This design was run with a modified .lib file in place of the original IHP SG13G2 PDK's. Gate delays, capacitances and power were changed (see the excerpt below), so these are not the results of the original IHP SG13G2. The PDK's .lef, .gds and wire RC files are unchanged.

**src/rtl/max7219_display.sv**
```systemverilog
// Continuously refreshes a chain of MAX7219 7-segment controllers from the live frame bytes.
// Each transaction shifts one 16-bit word per device, MSB first, while cs is low.
//
// state   | meaning
// GAP     | cs high, waiting 2*CLK_DIV cycles before the next transaction
// LOW     | cs low, spi_clk low, dout holds the current bit
// HIGH    | cs low, spi_clk high, device samples dout
// TAIL    | cs low, spi_clk low for CLK_DIV cycles after the last bit
// mode INIT sends the five setup words; mode REFRESH cycles digits 1..8 forever.
module max7219_display #(
  parameter int NUM_CASCADES = 2,
  parameter int INTENSITY    = 1,
  parameter int CLK_DIV      = 4
) (
  input  logic                               sysclk,
  input  logic                               reset,
  input  logic [4*NUM_CASCADES-1:0][7:0]     frame,
  output logic                               spi_clk,
  output logic                               dout,
  output logic                               cs,
  output logic                               stop,
  output logic [10:1]                        pin
);

  localparam int SW = 16 * NUM_CASCADES;
  localparam int CW = $clog2(2 * CLK_DIV + 1);
  localparam int BW = $clog2(SW + 1);
  localparam logic [CW-1:0] GAP_LOAD  = CW'(2 * CLK_DIV - 1);
  localparam logic [CW-1:0] HALF_LOAD = CW'(CLK_DIV - 1);
  localparam logic [BW-1:0] BIT_LOAD  = BW'(SW - 1);

  typedef enum logic [1:0] {GAP, LOW, HIGH, TAIL} bus_t;
  typedef enum logic {ST_INIT, ST_REFRESH} mode_t;

  bus_t            bus;
  mode_t           mode;
  logic [CW-1:0]   cnt;
  logic [BW-1:0]   bit_cnt;
  logic [2:0]      cmd_idx;
  logic [2:0]      digit;
  logic [SW-2:0]   shreg;
  logic [15:0]     init_word;
  logic [SW-1:0]   load_data;
  logic [7:0]      byte_sel;
  logic [3:0]      nib;

  function automatic logic [6:0] seg7(input logic [3:0] n);
    logic [6:0] s;
    case (n)
      4'h0: s = 7'h7E;
      4'h1: s = 7'h30;
      4'h2: s = 7'h6D;
      4'h3: s = 7'h79;
      4'h4: s = 7'h33;
      4'h5: s = 7'h5B;
      4'h6: s = 7'h5F;
      4'h7: s = 7'h70;
      4'h8: s = 7'h7F;
      4'h9: s = 7'h7B;
      4'hA: s = 7'h77;
      4'hB: s = 7'h1F;
      4'hC: s = 7'h4E;
      4'hD: s = 7'h3D;
      4'hE: s = 7'h4F;
      default: s = 7'h47;
    endcase
    return s;
  endfunction

  always_comb begin
    case (cmd_idx)
      3'd0:    init_word = 16'h0C01;
      3'd1:    init_word = 16'h0F00;
      3'd2:    init_word = 16'h0900;
      3'd3:    init_word = 16'h0B07;
      default: init_word = {8'h0A, 4'h0, 4'(INTENSITY)};
    endcase
  end

  // digit holds d-1: bits [2:1] pick the byte, bit 0 picks the nibble (odd d -> low).
  always_comb begin
    load_data = '0;
    byte_sel  = '0;
    nib       = '0;
    for (int k = 0; k < NUM_CASCADES; k++) begin
      byte_sel = frame[4*k + 3 - int'(digit[2:1])];
      nib      = digit[0] ? byte_sel[7:4] : byte_sel[3:0];
      if (mode == ST_INIT)
        load_data[16*k +: 16] = init_word;
      else
        load_data[16*k +: 16] = {4'h0, 4'({1'b0, digit}) + 4'd1, 1'b0, seg7(nib)};
    end
  end

  always_ff @(posedge sysclk) begin
    if (reset) begin
      bus     <= GAP;
      mode    <= ST_INIT;
      cnt     <= GAP_LOAD;
      bit_cnt <= '0;
      cmd_idx <= '0;
      digit   <= '0;
      shreg   <= '0;
      spi_clk <= 1'b0;
      dout    <= 1'b0;
      cs      <= 1'b1;
      stop    <= 1'b0;
    end else begin
      case (bus)
        GAP: begin
          if (cnt == '0) begin
            cs      <= 1'b0;
            dout    <= load_data[SW-1];
            shreg   <= load_data[SW-2:0];
            bit_cnt <= BIT_LOAD;
            cnt     <= HALF_LOAD;
            bus     <= LOW;
          end else begin
            cnt <= cnt - 1'b1;
          end
        end
        LOW: begin
          if (cnt == '0) begin
            spi_clk <= 1'b1;
            cnt     <= HALF_LOAD;
            bus     <= HIGH;
          end else begin
            cnt <= cnt - 1'b1;
          end
        end
        HIGH: begin
          if (cnt == '0) begin
            spi_clk <= 1'b0;
            cnt     <= HALF_LOAD;
            if (bit_cnt == '0) begin
              bus <= TAIL;
            end else begin
              bit_cnt <= bit_cnt - 1'b1;
              dout    <= shreg[SW-2];
              shreg   <= {shreg[SW-3:0], 1'b0};
              bus     <= LOW;
            end
          end else begin
            cnt <= cnt - 1'b1;
          end
        end
        TAIL: begin
          if (cnt == '0) begin
            cs   <= 1'b1;
            dout <= 1'b0;
            cnt  <= GAP_LOAD;
            bus  <= GAP;
            if (mode == ST_INIT) begin
              if (cmd_idx == 3'd4) begin
                mode  <= ST_REFRESH;
                stop  <= 1'b1;
                digit <= '0;
              end else begin
                cmd_idx <= cmd_idx + 1'b1;
              end
            end else begin
              digit <= digit + 1'b1;
            end
          end else begin
            cnt <= cnt - 1'b1;
          end
        end
        default: bus <= GAP;
      endcase
    end
  end

  assign pin = {6'b0, stop, dout, spi_clk, cs};

endmodule

```
**config.mk**
```make
export PLATFORM = ihp-sg13g2
export DESIGN_NAME = max7219_display
export DESIGN_NICKNAME = d
export VERILOG_FILES = /design/src/rtl/max7219_display.sv
export SDC_FILE = /design/constraint.sdc
export NUM_CORES = 1
export LEC_CHECK = 0
export BUFFER_PORTS_ARGS = -buffer_cell sg13g2_buf_1
export CAP_MARGIN = 0
export CORE_MARGIN = 20
export CORE_UTILIZATION = 47
export CTS_CLUSTER_SIZE = 7
export DETAILED_ROUTE_END_ITERATION = 7
export LIB_FILES = /design/modified/sg13g2_stdcell_typ_1p20V_25C.lib
export PLACE_DENSITY = 0.67
export SLEW_MARGIN = 20
export SYNTH_ARGS = -nofsm -noshare
export SYNTH_HDL_FRONTEND = slang
export SYNTH_SLANG_ARGS = --single-unit
```
**constraint.sdc**
```tcl
create_clock -name sysclk -period 1.8 [get_ports sysclk]
set_input_delay 0.27 -clock sysclk [delete_from_list [all_inputs] [get_ports sysclk]]
set_output_delay 0.27 -clock sysclk [all_outputs]
set_load 0.02 [all_outputs]
```
**ihp-sg13g2_excerpts/config.mk**
```make
# Excerpt of ihp-sg13g2/config.mk
# A value set with ?= is a default, which the design's own settings replace.
export DONT_USE_CELLS += \
sg13g2_lgcp_1 \
sg13g2_sighold \
sg13g2_slgcp_1 \
sg13g2_dfrbp_2
export IO_PLACER_V ?= Metal2
export IO_PLACER_H ?= Metal3
export MIN_ROUTING_LAYER    ?= Metal2
export MAX_ROUTING_LAYER    ?= Metal5
```
**ihp-sg13g2_excerpts/tech.lef**
```lef
# Excerpt of ihp-sg13g2/lef/sg13g2_tech.lef
LAYER Metal1
  TYPE ROUTING ;
  DIRECTION HORIZONTAL ;
  PITCH 0.42 ;
  WIDTH 0.16 ;
END Metal1
LAYER Metal2
  TYPE ROUTING ;
  DIRECTION VERTICAL ;
  PITCH 0.48 ;
  WIDTH 0.20 ;
END Metal2
LAYER Metal3
  TYPE ROUTING ;
  DIRECTION HORIZONTAL ;
  PITCH 0.42 ;
  WIDTH 0.20 ;
END Metal3
LAYER Metal4
  TYPE ROUTING ;
  DIRECTION VERTICAL ;
  PITCH 0.48 ;
  WIDTH 0.20 ;
END Metal4
LAYER Metal5
  TYPE ROUTING ;
  DIRECTION HORIZONTAL ;
  PITCH 0.42 ;
  WIDTH 0.20 ;
END Metal5
# Excerpt of ihp-sg13g2/lef/sg13g2_stdcell.lef
SITE CoreSite
  CLASS CORE ;
  SIZE 0.48 BY 3.78 ;
END CoreSite
```
**ihp-sg13g2_excerpts/setRC.tcl**
```tcl
# Excerpt of ihp-sg13g2/setRC.tcl
# Resistance in kohm and capacitance in pF, per um of wire. Final timing uses extracted values instead.
set_layer_rc -layer Metal2 -resistance 2.53519E-03 -capacitance 1.69121E-04
set_layer_rc -layer Metal3 -resistance 1.54329E-03 -capacitance 1.82832E-04
set_layer_rc -layer Metal4 -resistance 6.31424E-04 -capacitance 1.66454E-04
set_layer_rc -layer Metal5 -resistance 6.84051E-04 -capacitance 8.57431E-05
set_wire_rc -signal -resistance 2.07259E-03 -capacitance 1.73072E-04
set_wire_rc -clock -resistance 2.48603E-03 -capacitance 1.44812E-04
```
**ihp-sg13g2_excerpts/modified/cells.lib**
```liberty
/* modified .lib: these are not the original PDK's values */
/* An excerpt, not the whole library; the values are the modified ones that the flow read. It holds,
   for a selection of cell families, the type with the most instances after synthesis of the first
   run. Some cells of the worst setup path after layout of the first run are included. Delay tables
   are given for some arcs of that path, cut to the rows and columns near its slews and loads. Where
   several tables fit an arc's edges, the slowest sets its delay; tables that set no delay on this
   path are left out. The other tables are samples, cut to their first index points. Other cells,
   attributes and tables are omitted. */
/* /design/modified/sg13g2_stdcell_typ_1p20V_25C.lib (modified) */
library (sg13g2_stdcell_typ_1p20V_25C) {
  delay_model : table_lookup;
  capacitive_load_unit (1,pf);
  leakage_power_unit : "1pW";
  time_unit : "1ns";
  voltage_unit : "1V";
  input_threshold_pct_fall : 50;
  input_threshold_pct_rise : 50;
  nom_voltage : 1.2;
  output_threshold_pct_fall : 50;
  output_threshold_pct_rise : 50;
  slew_lower_threshold_pct_fall : 20;
  slew_lower_threshold_pct_rise : 20;
  slew_upper_threshold_pct_fall : 80;
  slew_upper_threshold_pct_rise : 80;
  power_lut_template (POWER_7x7ds1) {
    variable_1 : input_transition_time;
    variable_2 : total_output_net_capacitance;
  }
  lu_table_template (TIMING_DELAY_7x7ds1) {
    variable_1 : input_net_transition;
    variable_2 : total_output_net_capacitance;
  }
  power_lut_template (passive_POWER_7x1ds1) {
    variable_1 : input_transition_time;
  }
  cell (sg13g2_a21oi_1) {
    area : 9.072;
    cell_leakage_power : 60.6728;
    pin (Y) {
      direction : "output";
      function : "!((A1*A2)+B1)";
      max_capacitance : 0.3;
      timing () {
        related_pin : "A1";
        timing_sense : negative_unate;
        timing_type : combinational;
        cell_rise (TIMING_DELAY_7x7ds1) {
          index_1 ("0.0186, 0.0966");
          index_2 ("0.001, 0.0234, 0.039");
          values ( \
            "0.0333062, 0.126879, 0.190803", \
            "0.0515799, 0.149925, 0.214149" \
          );
        }
      }
      internal_power () {
        related_pin : "B1";
        rise_power (POWER_7x7ds1) {
          index_1 ("0.0186, 0.0966");
          index_2 ("0.001, 0.0234, 0.039");
          values ( \
            "0.00218273, 0.00261823, 0.00257806", \
            "0.00212488, 0.00237601, 0.00242276" \
          );
        }
      }
    }
    pin (A1) {
      direction : "input";
      capacitance : 0.00289336;
    }
    pin (A2) {
      direction : "input";
      capacitance : 0.00292751;
    }
    pin (B1) {
      direction : "input";
      capacitance : 0.00276316;
    }
  }
  cell (sg13g2_and2_1) {
    area : 9.072;
    cell_leakage_power : 60.5484;
    pin (X) {
      direction : "output";
      function : "(A*B)";
      max_capacitance : 0.3;
      timing () {
        related_pin : "A";
        timing_sense : positive_unate;
        timing_type : combinational;
        cell_rise (TIMING_DELAY_7x7ds1) {
          index_1 ("0.0186, 0.0966, 0.174");
          index_2 ("0.001, 0.0234, 0.039");
          values ( \
            "0.0470712, 0.0959082, 0.126937", \
            "0.0699259, 0.119454, 0.150429", \
            "0.0849238, 0.135038, 0.166174" \
          );
        }
      }
    }
    pin (A) {
      direction : "input";
      capacitance : 0.00193235;
    }
    pin (B) {
      direction : "input";
      capacitance : 0.00192745;
    }
  }
  cell (sg13g2_buf_1) {
    area : 7.2576;
    cell_leakage_power : 40.8173;
    pin (X) {
      direction : "output";
      function : "A";
      max_capacitance : 0.3;
      timing () {
        related_pin : "A";
        timing_sense : positive_unate;
        timing_type : combinational;
        cell_rise (TIMING_DELAY_7x7ds1) {
          index_1 ("0.0186, 0.0966, 0.174");
          index_2 ("0.039, 0.0648");
          values ( \
            "0.139824, 0.203121", \
            "0.16973, 0.232927", \
            "0.188622, 0.251926" \
          );
        }
      }
    }
    pin (A) {
      direction : "input";
      capacitance : 0.00185598;
    }
  }
  cell (sg13g2_buf_2) {
    area : 9.072;
    pin (X) {
      direction : "output";
      function : "A";
      max_capacitance : 0.6;
      timing () {
        related_pin : "A";
        timing_sense : positive_unate;
        timing_type : combinational;
        cell_rise (TIMING_DELAY_7x7ds1) {
          index_1 ("0.0966, 0.174, 0.3294");
          index_2 ("0.001, 0.0468, 0.078");
          values ( \
            "0.0822874, 0.144956, 0.183427", \
            "0.103605, 0.167578, 0.206107", \
            "0.134457, 0.202151, 0.240053" \
          );
        }
      }
    }
    pin (A) {
      direction : "input";
      capacitance : 0.00214779;
    }
  }
  cell (sg13g2_dfrbpq_1) {
    area : 48.9888;
    cell_leakage_power : 219.522;
    pin (Q) {
      direction : "output";
      function : "IQ";
      max_capacitance : 0.3;
      timing () {
        related_pin : "CLK";
        timing_sense : non_unate;
        timing_type : rising_edge;
        cell_rise (TIMING_DELAY_7x7ds1) {
          index_1 ("0.0186, 0.0966");
          index_2 ("0.0234, 0.039");
          values ( \
            "0.166167, 0.198654", \
            "0.194776, 0.227351" \
          );
        }
      }
    }
    pin (CLK) {
      direction : "input";
      capacitance : 0.00213265;
      internal_power () {
        rise_power (passive_POWER_7x1ds1) {
          index_1 ("0.0186, 0.0966");
          values ( \
            "0.0152446, 0.0147115" \
          );
        }
      }
    }
    pin (D) {
      direction : "input";
      capacitance : 0.00109311;
    }
    pin (RESET_B) {
      direction : "input";
      capacitance : 0.00391673;
    }
    ff (IQ,IQN) {
      clear : "RESET_B'";
      clocked_on : "CLK";
      next_state : "D";
    }
  }
  cell (sg13g2_inv_1) {
    area : 5.4432;
    cell_leakage_power : 27.7214;
    pin (Y) {
      direction : "output";
      function : "!(A)";
      max_capacitance : 0.3;
      timing () {
        related_pin : "A";
        timing_sense : negative_unate;
        timing_type : combinational;
        cell_rise (TIMING_DELAY_7x7ds1) {
          index_1 ("0.0186, 0.0966");
          index_2 ("0.001, 0.0234, 0.039");
          values ( \
            "0.0176856, 0.0730113, 0.110198", \
            "0.0342567, 0.109546, 0.148214" \
          );
        }
      }
    }
    pin (A) {
      direction : "input";
      capacitance : 0.00229396;
    }
  }
  cell (sg13g2_mux4_1) {
    area : 38.1024;
    cell_leakage_power : 237.137;
    pin (X) {
      direction : "output";
      function : "(A0*(!S0*!S1))+(A1*(S0*!S1))+(A2*(!S0*S1))+(A3*(S0*S1))";
      max_capacitance : 0.3;
      timing () {
        related_pin : "S0";
        timing_sense : negative_unate;
        timing_type : combinational;
        when : "(A2 * !A3 * S1)";
        cell_fall (TIMING_DELAY_7x7ds1) {
          index_1 ("0.0966, 0.174");
          index_2 ("0.001, 0.0234");
          values ( \
            "0.208641, 0.280556", \
            "0.23112, 0.302956" \
          );
        }
      }
      internal_power () {
        related_pin : "S1";
        rise_power (POWER_7x7ds1) {
          index_1 ("0.0186, 0.0966, 0.174");
          index_2 ("0.001, 0.0234, 0.039");
          values ( \
            "0.00936995, 0.00974694, 0.00980453", \
            "0.00973964, 0.0101963, 0.0102262", \
            "0.0100823, 0.0104277, 0.0105184" \
          );
        }
      }
    }
    pin (A0) {
      direction : "input";
      capacitance : 0.00250416;
    }
    pin (A1) {
      direction : "input";
      capacitance : 0.00248377;
    }
    pin (A2) {
      direction : "input";
      capacitance : 0.00250295;
    }
    pin (A3) {
      direction : "input";
      capacitance : 0.00255853;
    }
    pin (S0) {
      direction : "input";
      capacitance : 0.0074239;
    }
    pin (S1) {
      direction : "input";
      capacitance : 0.00451624;
    }
  }
  cell (sg13g2_nand2_1) {
    area : 7.2576;
    cell_leakage_power : 36.5605;
    pin (Y) {
      direction : "output";
      function : "!(A*B)";
      max_capacitance : 0.3;
      timing () {
        related_pin : "A";
        timing_sense : negative_unate;
        timing_type : combinational;
        cell_rise (TIMING_DELAY_7x7ds1) {
          index_1 ("0.0186, 0.0966, 0.174");
          index_2 ("0.001, 0.0234");
          values ( \
            "0.0184016, 0.0703568", \
            "0.0354015, 0.104906", \
            "0.0438852, 0.132279" \
          );
        }
      }
    }
    pin (A) {
      direction : "input";
      capacitance : 0.00305909;
    }
    pin (B) {
      direction : "input";
      capacitance : 0.00315681;
    }
  }
  cell (sg13g2_nor2_1) {
    area : 7.2576;
    cell_leakage_power : 48.9249;
    pin (Y) {
      direction : "output";
      function : "!(A+B)";
      max_capacitance : 0.3;
      timing () {
        related_pin : "B";
        timing_sense : negative_unate;
        timing_type : combinational;
        cell_rise (TIMING_DELAY_7x7ds1) {
          index_1 ("0.0186, 0.0966, 0.174");
          index_2 ("0.001, 0.0234");
          values ( \
            "0.0205573, 0.0973727", \
            "0.0338246, 0.117849", \
            "0.040991, 0.13714" \
          );
        }
      }
    }
    pin (A) {
      direction : "input";
      capacitance : 0.00322312;
    }
    pin (B) {
      direction : "input";
      capacitance : 0.0030942;
    }
  }
  cell (sg13g2_o21ai_1) {
    area : 9.072;
    cell_leakage_power : 72.1848;
    pin (Y) {
      direction : "output";
      function : "!((A1+A2)*B1)";
      max_capacitance : 0.3;
      timing () {
        related_pin : "A2";
        timing_sense : negative_unate;
        timing_type : combinational;
        cell_fall (TIMING_DELAY_7x7ds1) {
          index_1 ("0.0186, 0.0966");
          index_2 ("0.001, 0.0234");
          values ( \
            "0.0330308, 0.112285", \
            "0.0525551, 0.141742" \
          );
        }
      }
    }
    pin (A1) {
      direction : "input";
      capacitance : 0.0028321;
    }
    pin (A2) {
      direction : "input";
      capacitance : 0.0028061;
    }
    pin (B1) {
      direction : "input";
      capacitance : 0.00269609;
    }
  }
  cell (sg13g2_or2_1) {
    area : 9.072;
    cell_leakage_power : 57.4475;
    pin (X) {
      direction : "output";
      function : "(A+B)";
      max_capacitance : 0.3;
      timing () {
        related_pin : "A";
        timing_sense : positive_unate;
        timing_type : combinational;
        cell_rise (TIMING_DELAY_7x7ds1) {
          index_1 ("0.0186, 0.0966");
          index_2 ("0.001, 0.0234");
          values ( \
            "0.05073, 0.110107", \
            "0.0841774, 0.144025" \
          );
        }
      }
    }
    pin (A) {
      direction : "input";
      capacitance : 0.00204906;
    }
    pin (B) {
      direction : "input";
      capacitance : 0.00190661;
    }
  }
  cell (sg13g2_tiehi) {
    area : 7.2576;
    cell_leakage_power : 29.6137;
    pin (L_HI) {
      direction : "output";
      function : "1";
    }
  }
  cell (sg13g2_xnor2_1) {
    area : 14.5152;
    cell_leakage_power : 105.174;
    pin (Y) {
      direction : "output";
      function : "!(A^B)";
      max_capacitance : 0.3;
      timing () {
        related_pin : "A";
        timing_sense : positive_unate;
        timing_type : combinational;
        when : "B";
        cell_fall (TIMING_DELAY_7x7ds1) {
          index_1 ("0.0966, 0.174");
          index_2 ("0.001, 0.0234");
          values ( \
            "0.107801, 0.205731", \
            "0.131476, 0.229888" \
          );
        }
      }
    }
    pin (A) {
      direction : "input";
      capacitance : 0.00550935;
    }
    pin (B) {
      direction : "input";
      capacitance : 0.00498654;
    }
  }
}
```
The following results are with the modified .lib, not the original.
* The excerpt's cells in the synthesized netlist of the first run
** Instances and area
- dfrbpq_1 :: number 54, area of all instances 2645.4 µm²
- nor2_1 :: number 42, area of all instances 304.8 µm²
- a21oi_1 :: number 40, area of all instances 362.9 µm²
- o21ai_1 :: number 40, area of all instances 362.9 µm²
- nand2_1 :: number 27, area of all instances 196.0 µm²
- buf_1 :: number 24, area of all instances 174.2 µm²
- mux4_1 :: number 16, area of all instances 609.6 µm²
- inv_1 :: number 11, area of all instances 59.9 µm²
- or2_1 :: number 9, area of all instances 81.6 µm²
- buf_2 :: number 8, area of all instances 72.6 µm²
- and2_1 :: number 7, area of all instances 63.5 µm²
- xnor2_1 :: number 4, area of all instances 58.1 µm²
- tiehi :: number 1, area of all instances 7.3 µm²
- types not in the excerpt (25) :: number 152, area of all instances 2064.3 µm²
- all cells :: number 435, area of all instances 7062.9 µm²

* Worst setup path after layout of the first run, arc by arc
Extracted parasitics: loads include the wires, and delays are computed at the effective capacitance, not at the whole load.
** Launch
- Path type :: register to register
- Clock arrival at the launching flip-flop :: 0.1920 ns
** Arc by arc
- dfrbpq_1 :: timing arc CLK->Q, edges rise->rise, wire delay to the input 0.0000 ns, slew at the input 0.0439 ns, fanout 5, load 0.0382 pF, cell delay 0.2060 ns
- buf_2 :: timing arc A->X, edges rise->rise, wire delay to the input 0.0005 ns, slew at the input 0.1199 ns, fanout 7, load 0.0654 pF, cell delay 0.1742 ns
- buf_1 :: timing arc A->X, edges rise->rise, wire delay to the input 0.0011 ns, slew at the input 0.1230 ns, fanout 4, load 0.0393 pF, cell delay 0.1767 ns
- mux4_1 :: timing arc S0->X, edges rise->fall, wire delay to the input 0.0001 ns, slew at the input 0.1454 ns, fanout 1, load 0.0036 pF, cell delay 0.2310 ns
- mux2_1 :: timing arc A1->X, edges fall->fall, wire delay to the input 0.0000 ns, slew at the input 0.0362 ns, fanout 2, load 0.0060 pF, cell delay 0.1077 ns
- buf_1 :: timing arc A->X, edges fall->fall, wire delay to the input 0.0000 ns, slew at the input 0.0379 ns, fanout 8, load 0.0353 pF, cell delay 0.1255 ns
- xnor2_1 :: timing arc A->Y, edges fall->fall, wire delay to the input 0.0007 ns, slew at the input 0.1010 ns, fanout 2, load 0.0067 pF, cell delay 0.1342 ns
- mux2_1 :: timing arc A0->X, edges fall->fall, wire delay to the input 0.0000 ns, slew at the input 0.0675 ns, fanout 1, load 0.0038 pF, cell delay 0.1125 ns
- nor2_1 :: timing arc B->Y, edges fall->rise, wire delay to the input 0.0000 ns, slew at the input 0.0341 ns, fanout 1, load 0.0036 pF, cell delay 0.0323 ns
- o21ai_1 :: timing arc A2->Y, edges rise->fall, wire delay to the input 0.0000 ns, slew at the input 0.0314 ns, fanout 1, load 0.0023 pF, cell delay 0.0408 ns
** End of the path
- Arrival :: 1.5355 ns
- Data required time :: 1.9050 ns
- Path slack :: 0.3694 ns

The following results are with the modified .lib, not the original.
==> out/metrics.cfg, run 1 <==
[run_status]
status=completed

[clock_tree]
ctsHoldBuffers=0
cts_resized=0
cts.sinks=54
clockRootBuffer=buf_4
clk_latency_ns=0.19
clock_path_buffers=2
htreeDepth=3
path_clk_slew_ns=0.04
cts_buffers=9
cts_tree=built
cts_setup_buffers=0

[logic_synthesis]
synth_cell_types=38
ys_top_cells_by_count=dfrbpq_1 (54), nor2_1 (42), a21oi_1 (40), o21ai_1 (40), nand2_1 (27)
ys.flop_type=dfrbpq_1
synth_top_cell_area_share=0.375
yosysTopAreaCell=dfrbpq_1
avgSynthCellArea_sq_um=16.2
yosysSeqAreaShare=0.375
ys_seq_elements=54
yosysWarnings=1
syn_area_sq_mm=0.00706
synthTopCellsByArea=dfrbpq_1 (37%), mux4_1 (8.6%), a21oi_1 (5.1%), o21ai_1 (5.1%), buf_8 (4.3%)
synthCells=435
synth_most_common_cell=dfrbpq_1

[grt]
grt_pass1_vias=3372
grt-ovfl-total=0
grt_max_degree=9
track_usage=0.0663
grt_pass1_wl_mm=20.4
antenna_found_initial=0

[floorplanning]
fp-row-count=31
dieArea_sq_mm=0.0264
chipHeight_microns=163
ios=80
core-area_sq_mm=0.0143
initial_core_util=0.492
die_w_microns=163
nWellTaps=0

[sta]
hold_viol=0
fmax_ghz=0.699
rsz0062_at_grt=no
relSlewSlack=0.892
fin_crit_sh=0.795
post-route-min-period_ns=1.43
whs_ns=0.206
fanout_violations=0
fin_tns_setup_ns=0
slew_viol_final=0
skew_ns=0.00588
max_slew.worst_pin.slew_ns=0.271
setup_viol=0

[job]
maxCapViolations=0

[worst_setup_path]
worstSetupEndpointType=flop
crit_required_ns=1.90
critPathArrivalTime_ns=1.54
crit_type=flop to flop
critPathLaunchType=flop
crit_path_max_fanout=8

[cells_and_area]
antennaDiodeCount=0
finalNonFillerCells=557
area_growth_pct=7.09
nFillCells=832
drive_gt1_frac=0.0467
nets=623
regArea_sq_mm=0.00265
fin_util=0.527
multiInputGateArea_sq_mm=0.00346

[routing]
drt.antenna.violating_nets=0
drtIter0Drc=100
drt-total-wl_mm=12.8
drt-vias-per-instance=5.75
avgRoutedWirePerCell_microns=22.9
dr.pass1.iters=4
via_count=3205
drc=0

[power_and_ir_drop]
leakage_nw=225
power_per_cell_area_mw_per_mm2=370
ir_drop_uv=8860

[worst_hold_path]
hold_path.class=flop to flop

[placed_design]
dp.cells=546
dpl.hpwl_mm=10.5
gp_congestion=0.629
portBuffers=73

[where the power goes]
part	total, W	internal (W)	switching [W]
combinational	0.000160	0.0000744	0.0000857
clock	0.000389	0.000164	0.000225
sequential	0.00225	0.00224	0.00000732
[final timing paths]
kind | start | endpoint | slack [ns] | depth (start not counted)
min | stop$_SDFFE_PP0P_ | stop$_SDFFE_PP0P_ | 0.21 | 2
max | digit[0]$_SDFFE_PP0P_ | shreg[22]$_SDFFE_PP0P_ | 0.37 | 9
min reg2reg | stop$_SDFFE_PP0P_ | stop$_SDFFE_PP0P_ | 0.21 | 2
max reg2reg | digit[0]$_SDFFE_PP0P_ | shreg[22]$_SDFFE_PP0P_ | 0.37 | 9
[per-stage QoR]
stage	setup WS [ns]	cell area (sq um)	total power, W
2_1_floorplan	0.759	7480	0.00240
3_3_place_gp	0.418	7420	0.00243
3_5_place_dp	0.380	7420	0.00243
4_1_cts	0.368	7560	0.00281
5_1_grt	0.299	7560	0.00286
6_report	0.369	7560	0.00280
[routing by layer]
metal   vias to the layer above  routed length [microns]  track usage
Metal5                        -                       21            0
Metal4                        6                      254            0
Metal3                       57                     6050        0.112
Metal2                     1396                     6450        0.159
Metal1                     1746                        -            -
[sequential cells by signal, summed over array words and instances, names as in the netlist]
name	flops
shreg	31
bit_cnt	6
cnt	4
cmd_idx	3
digit	3
bus	2
cs	1
dout	1
mode	1
spi_clk	1
stop	1
[cells in the final DEF (no fill, tap or decap), types with 6 or more instances in the layout]
master / instances
a21o_1: 6
a21oi_1: 40
a221oi_1: 9
a22oi_1: 14
and2_1: 7
buf_1: 109
buf_4: 9
dfrbpq_1: 54
inv_1: 13
mux2_1: 7
mux4_1: 16
nand2_1: 27
nand2b_1: 13
nand3_1: 22
nor2_1: 42
nor2b_1: 11
nor3_1: 15
o21ai_1: 40
or2_1: 9
tiehi: 54
tielo: 6
[area by class of cell]
cell class,count,area share
flip-flops and latches,54,0.350
multi-input cells,309,0.458
inverters,11,0.00792
repair buffers,112,0.108
tie cells,60,0.0576
clock buffers,9,0.0173
clock inverters,2,0.00144
[logic make-up after synthesis]
kind of cell / Yosys count / share of synthesized area
AOI/OAI and AO/OA: 110 / 0.156
buffers and inverters: 70 / 0.133
other: 2 / 0.00206
xor gates and xnor gates: 8 / 0.0164
and+or+nand+nor: 165 / 0.206
DFF: 54 / 0.375
muxes: 26 / 0.113
[critical path, cell delays in order (launching register included)]
cell and delay, ns:
dfrbpq_1 0.21, buf_2 0.17, buf_1 0.18, mux4_1 0.23, mux2_1 0.11, buf_1 0.13, xnor2_1 0.13, mux2_1 0.11
nor2_1 0.03, o21ai_1 0.04
Note: power is estimated with default switching activity, not from simulation.
==> run 2, diff against run 1 <==
--- a/config.mk
+++ b/config.mk
@@ -12,7 +12,7 @@
 export CTS_CLUSTER_SIZE = 7
 export DETAILED_ROUTE_END_ITERATION = 7
 export LIB_FILES = /design/modified/sg13g2_stdcell_typ_1p20V_25C.lib
-export PLACE_DENSITY = 0.67
+export PLACE_DENSITY = 0.7
 export SLEW_MARGIN = 20
 export SYNTH_ARGS = -nofsm -noshare
 export SYNTH_HDL_FRONTEND = slang
==> constraint.sdc (replaced) <==
create_clock -name sysclk -period 1.2 [get_ports sysclk]
set_input_delay 0.18 -clock sysclk [delete_from_list [all_inputs] [get_ports sysclk]]
set_output_delay 0.18 -clock sysclk [all_outputs]
set_load 0.02 [all_outputs]
The following results are with the modified .lib, not the original.
==> out/metrics.cfg, run 2 (same netlist as run 1, synthesis figures left out) <==
[grt]
grt_pass1_vias=3450  ; +2.3%
track_usage=0.0666  ; +0.000302
antenna_found_initial=0  ; unchanged
grt_max_degree=9  ; unchanged
grt-ovfl-total=0  ; unchanged
grt_pass1_wl_mm=20.7  ; +1.3%

[clock_tree]
cts.sinks=54  ; unchanged
cts_buffers=9  ; unchanged
clockRootBuffer=buf_4
clk_latency_ns=0.19  ; about the same
clock_path_buffers=2  ; unchanged
path_clk_slew_ns=0.05  ; about the same
cts_tree=built
ctsHoldBuffers=0  ; unchanged
htreeDepth=3  ; unchanged

[worst_setup_path]
critPathArrivalTime_ns=1.23  ; -0.31 ns
worstSetupEndpointType=flop
crit_required_ns=1.29  ; -0.61 ns
reg2reg_to=shreg[22]$_SDFFE_PP0P_
crit_path_max_fanout=7  ; -1
r2r_start=digit[0]$_SDFFE_PP0P_
crit_type=flop to flop
r2r_slack_ns=0.07  ; -0.30 ns
critPathLaunchType=flop
r2r_cells=8  ; -1

[sta]
max_slew.worst_pin.slew_ns=0.215  ; -0.0564 ns
setup_viol=0  ; unchanged
post-route-min-period_ns=1.13  ; -0.296 ns
relSlewSlack=0.914  ; +0.0225
fanout_violations=0  ; unchanged
fmax_ghz=0.881  ; +26%
slew_viol_final=0  ; unchanged
rsz0062_at_grt=no
hold_viol=0  ; unchanged
fin_crit_sh=0.946  ; +0.151
fin_tns_setup_ns=0  ; unchanged
skew_ns=0.00859  ; +0.00271 ns

[floorplanning]
die_w_microns=163  ; unchanged
nWellTaps=0  ; unchanged
dieArea_sq_mm=0.0264  ; unchanged
initial_core_util=0.492  ; unchanged
chipHeight_microns=163  ; unchanged
core-area_sq_mm=0.0143  ; unchanged
fp-row-count=31  ; unchanged
ios=80  ; unchanged

[cells_and_area]
postLayoutCellArea_sq_mm=0.00765  ; +1.2%
drive_gt1_frac=0.0655  ; +0.0188
largest-register=shreg
layout_common_cells=buf_1 (108), dfrbpq_1 (54), tiehi (54)
nets=631  ; +1.3%
finalNonFillerCells=565  ; +1.4%
largest_reg_flops=31  ; unchanged
area_growth_pct=8.35
top_regs=shreg (31), bit_cnt (6), cnt (4)
antennaDiodeCount=0  ; unchanged
layout_commonest_cell=buf_1

[routing]
wl_metal3_mm=6.02  ; -0.48%
via_count=3248  ; +1.3%
drt-vias-per-instance=5.75  ; about the same
drt-total-wl_mm=12.7  ; -0.84%
metal2_length_mm=6.30  ; -2.2%
drc=0  ; unchanged
dr_wl_metal4_microns=339  ; +33%
avgRoutedWirePerCell_microns=22.4  ; -2.2%
drt.antenna.violating_nets=0  ; unchanged
drtIter0Drc=142  ; +42%
dr.pass1.iters=4  ; unchanged

[worst_hold_path]
hold_path.class=primary input to flop
min-delay-start=reset
whs_path_depth=2  ; unchanged
hold-path-endpoint=shreg[18]$_SDFFE_PP0P_

[placed_design]
gp_congestion=0.625  ; -0.68%
portBuffers=73  ; unchanged
dpl.hpwl_mm=10.4  ; -0.74%
postPlaceCellArea_sq_mm=0.00749  ; +0.93%
dp.cells=554  ; +1.5%

[run_status]
status=completed

[power_and_ir_drop]
ir_drop_uv=7290  ; -18%
power_per_cell_area_mw_per_mm2=549  ; +48%
leakage_nw=222  ; -1.3%

[job]
maxCapViolations=0  ; unchanged

-- run 2: cell types whose count changed in the layout (fill, tap and decap cells not counted), sizes merged --
cell and change:
buf +8
-- run 2: metrics by stage --
step	worst slack (ns)	hold slack, ns	util	power (W)
3_3_place_gp	0.0891	0.194	0.522	0.00364
3_5_place_dp	0.0486	0.197	0.522	0.00365
6_report	0.0651	0.167	0.534	0.00420
5_1_grt	0.00819	0.170	0.534	0.00431
4_1_cts	0.0281	0.158	0.532	0.00423
2_1_floorplan	0.179	0.194	-	0.00360
-- run 2: worst max-delay path, stage by stage, from the launching register on --
cell      delay (ns)
dfrbpq_1        0.18
buf_2           0.11
mux4_1          0.21
mux2_2          0.17
buf_1           0.11
nand2_1         0.06
mux2_1          0.10
nor2_1          0.02
o21ai_1         0.07
-- run 2: what timing repair did --
action | CTS | global route
setup endpoints to repair | 0 | 11
gates resized for setup | 0 | 7
setup buffers | 0 | 0
-- run 2: worst max path at each step --
stage | start | slack, ns | cells after the start | endpoint
2_1_floorplan | digit[0]$_SDFFE_PP0P_ | 0.18 | 9 | shreg[5]$_SDFFE_PP0P_
3_3_place_gp | digit[0]$_SDFFE_PP0P_ | 0.09 | 8 | shreg[5]$_SDFFE_PP0P_
3_5_place_dp | digit[0]$_SDFFE_PP0P_ | 0.05 | 8 | shreg[22]$_SDFFE_PP0P_
4_1_cts | digit[0]$_SDFFE_PP0P_ | 0.03 | 8 | shreg[22]$_SDFFE_PP0P_
5_1_grt | digit[0]$_SDFFE_PP0P_ | 0.008 | 8 | shreg[6]$_SDFFE_PP0P_
6_report | digit[0]$_SDFFE_PP0P_ | 0.07 | 8 | shreg[22]$_SDFFE_PP0P_
-- run 2: layout make-up --
type	count	area (sq um)
Clock buffer	9	131
Clock inverter	2	10.9
Fill cell	842	6690
Inverter	11	59.9
Multi-Input combinational cell	309	3470
Sequential cell	54	2650
Tie cell	60	435
Timing Repair Buffer	120	904
-- run 2: routing by layer --
metal / part of all wire / GRT usage
Metal2: 0.50 / 0.161
Metal3: 0.48 / 0.111
Metal4: 0.027 / 0
Metal5: 0 / 0
-- run 2: power by group --
group,internal (W),switching (W)
Combinational,0.000115,0.000130
Sequential,0.00336,0.0000109
Clock,0.000245,0.000336
Total,0.00372,0.000476
==> run 3, diff against run 2 <==
--- a/config.mk
+++ b/config.mk
@@ -5,8 +5,9 @@
 export SDC_FILE = /design/constraint.sdc
 export NUM_CORES = 1
 export LEC_CHECK = 0
+export ABC_AREA = 1
 export BUFFER_PORTS_ARGS = -buffer_cell sg13g2_buf_1
-export CAP_MARGIN = 0
+export CAP_MARGIN = 20
 export CORE_MARGIN = 20
 export CORE_UTILIZATION = 47
 export CTS_CLUSTER_SIZE = 7
The following results are with the modified .lib, not the original.
==> out/metrics.cfg, run 3 <==
[run_status]
status=completed

[routing]
dr_wl_metal4_microns=237  ; -30%
drc=0  ; unchanged
drt-total-wl_mm=13.6  ; +7.2%
via_count=3681  ; +13%
avgRoutedWirePerCell_microns=19.7  ; -12%
dr.pass1.iters=4  ; unchanged
drt-vias-per-instance=5.33  ; -7.2%
metal2_length_mm=7.61  ; +21%
wl_metal3_mm=5.73  ; -4.8%
drt.antenna.violating_nets=0  ; unchanged
drtIter0Drc=163  ; +15%

[power_and_ir_drop]
ir_drop_uv=7660  ; +5.0%
pwr-share-clk=0.138  ; about the same
p_int_w=0.00370  ; -0.55%
p_seq_frac=0.802  ; about the same
p_total_w=0.00419  ; -0.27%
leakage_nw=214  ; -3.9%
switching_share=0.116  ; +0.00248
combPwrFrac=0.060  ; +0.002
power_per_cell_area_mw_per_mm2=536  ; -2.3%
switchingPower_w=0.000486  ; +1.9%

[sta]
relSlewSlack=0.921  ; +0.00687
fanout_violations=0  ; unchanged
rsz0062_at_grt=no
max_slew.worst_pin.slew_ns=0.198  ; -0.0172 ns
setup_viol=0  ; unchanged
skew_ns=0.00430  ; -0.00428 ns
hold_viol=0  ; unchanged
fin_tns_setup_ns=0  ; unchanged
post-route-min-period_ns=1.10  ; -0.0337 ns
slew_viol_final=0  ; unchanged
fin_crit_sh=0.918  ; -0.0281
fmax_ghz=0.908  ; +3.1%
setup_ws_ns=0.0988  ; +0.0337 ns

[cells_and_area]
largest-register=shreg
layout_common_cells=nor2_1 (187), buf_1 (105), nor3_1 (78)
top_regs=shreg (31), bit_cnt (6), cnt (4)
largest_reg_flops=31  ; unchanged
drive_gt1_frac=0.0725  ; +0.00698
antennaDiodeCount=0  ; unchanged
area_growth_pct=10.2
nets=756  ; +20%
layout_commonest_cell=nor2_1

[logic_synthesis]
yosysSeqAreaShare=0.373  ; -0.00133
synth_most_common_cell=nor2_1
synth_top_cell_area_share=0.373  ; -0.00133
syn_area_sq_mm=0.00709  ; +0.36%
synthCells=549  ; +26%
yosysWarnings=1  ; unchanged
avgSynthCellArea_sq_um=12.9  ; -20%
synthTopCellsByArea=dfrbpq_1 (37%), nor2_1 (19%), nor3_1 (10%), a21oi_1 (4.6%), buf_8 (3.7%)
ys_top_cells_by_count=nor2_1 (187), nor3_1 (78), dfrbpq_1 (54)
ys.flop_type=dfrbpq_1
synth_cell_types=29  ; -24%
yosysTopAreaCell=dfrbpq_1
ys_seq_elements=54  ; unchanged

[worst_setup_path]
worstSetupEndpointType=flop
crit_type=flop to flop
r2r_slack_ns=0.1  ; +0.03 ns
crit_required_ns=1.30  ; about the same
crit_path_max_fanout=8  ; +1
critPathArrivalTime_ns=1.21  ; -0.02 ns
critPathLaunchType=flop

[grt]
grt-ovfl-total=0  ; unchanged
grt_pass1_wl_mm=22.7  ; +10%
grt_pass1_vias=3774  ; +9.4%
track_usage=0.0726  ; +0.00596
antenna_found_initial=0  ; unchanged
grt_max_degree=9  ; unchanged

[clock_tree]
clock_path_buffers=2  ; unchanged
clk_latency_ns=0.19  ; about the same
cts_setup_buffers=0  ; unchanged
ctsHoldBuffers=0  ; unchanged
path_clk_slew_ns=0.04  ; about the same
cts_tree=built
clockRootBuffer=buf_4
cts_buffers=9  ; unchanged
cts_resized=0  ; unchanged
cts.sinks=54  ; unchanged
htreeDepth=3  ; unchanged

[floorplanning]
dieArea_sq_mm=0.0265  ; +0.27%
chipHeight_microns=163  ; +0.14%
nWellTaps=0  ; unchanged
die_w_microns=163  ; +0.14%
fp-row-count=31  ; unchanged
core-area_sq_mm=0.0143  ; unchanged
ios=80  ; unchanged
initial_core_util=0.494  ; +0.00177

[placed_design]
pre_cts_ws_ns=0.121  ; +0.0720 ns
portBuffers=73  ; unchanged
dpl.hpwl_mm=11.3  ; +8.6%
gp_congestion=0.536  ; -14%

[job]
maxCapViolations=0  ; unchanged

[worst_hold_path]
hold_path.class=primary input to flop

run 3: changes by cell type in the layout (fill, tap and decap cells not counted), moves of 8 or more:
cell	delta
nand2_1	-9
nor2_1	+145
nor3_1	+63
o21ai_1	-39
nor2_2	+13
nand2b_1	-13
nor2b_1	+8
mux4_1	-16
or2_1	-9
inv_2	+8
inv_1	+31
nand3_1	-19
run 3: cells by family (layout without fill, tap and decap cells):
logic type,after synthesis,in the layout,share of synthesized area
other,2,60,0.00205
flip-flops,54,54,0.373
AO/OA/AOI/OAI,71,71,0.106
buffers and inverters,92,175,0.142
AND/OR/NAND/NOR,330,330,0.377
run 3: area by class of cell:
type | count | area (sq um)
fill | 890 | 6530
multi-input combinational | 401 | 3420
sequential | 54 | 2650
timing repair buffer | 112 | 826
tie | 60 | 435
inverter | 52 | 339
clock buffer | 9 | 131
clock inverter | 2 | 10.9
run 3: worst paths after layout:
| path | startpoint | endpoint | cells past startpoint |
|---|---|---|---|
| worst max-delay path | digit[0]$_SDFFE_PP0P_ | shreg[5]$_SDFFE_PP0P_ | 14 |
| worst min register to register | spi_clk$_SDFFE_PP0P_ | spi_clk$_SDFFE_PP0P_ | 2 |
| worst max register to register | digit[0]$_SDFFE_PP0P_ | shreg[5]$_SDFFE_PP0P_ | 14 |
| worst min-delay path | reset | shreg[15]$_SDFFE_PP0P_ | 2 |
run 3: power groups by stage:
stage	clock network [W]	logic [W]	registers (W)
CTS	0.000602	0.000247	0.00336
global placement	0	0.000241	0.00340
global route	0.000672	0.000284	0.00335
detailed placement	0	0.000245	0.00340
floorplan	0	0.000174	0.00340
finish	0.000579	0.000251	0.00336
run 3: per-layer routing:
metal / up-vias / global-route usage / part of all wire
Metal3: 55 / 0.106 / 0.42
Metal2: 1593 / 0.195 / 0.56
Metal5: - / 0 / 0
Metal4: 0 / 0 / 0.017
Metal1: 2033 / - / -
run 3: critical path, cell delays in order, from the launching register on:
cell and delay, ns:
dfrbpq_1 0.26, buf_2 0.16, buf_2 0.11, nor2_1 0.03, nor3_1 0.07, nor2_1 0.03
nor2_1 0.04, nor2_2 0.05, inv_2 0.04, nand2_1 0.05, nor2_1 0.04, nor2_1 0.03
a21oi_1 0.07, nor2b_1 0.03, nor2_1 0.03
run 3: through the flow:
stage	utilization	hold slack, ns	instances	instance area, sq um
global placement	0.535	0.192	679	7670
floorplan	-	0.185	607	7510
global route	0.545	0.162	690	7810
detailed placement	0.535	0.202	679	7670
finish	0.545	0.179	690	7810
CTS	0.545	0.166	690	7810
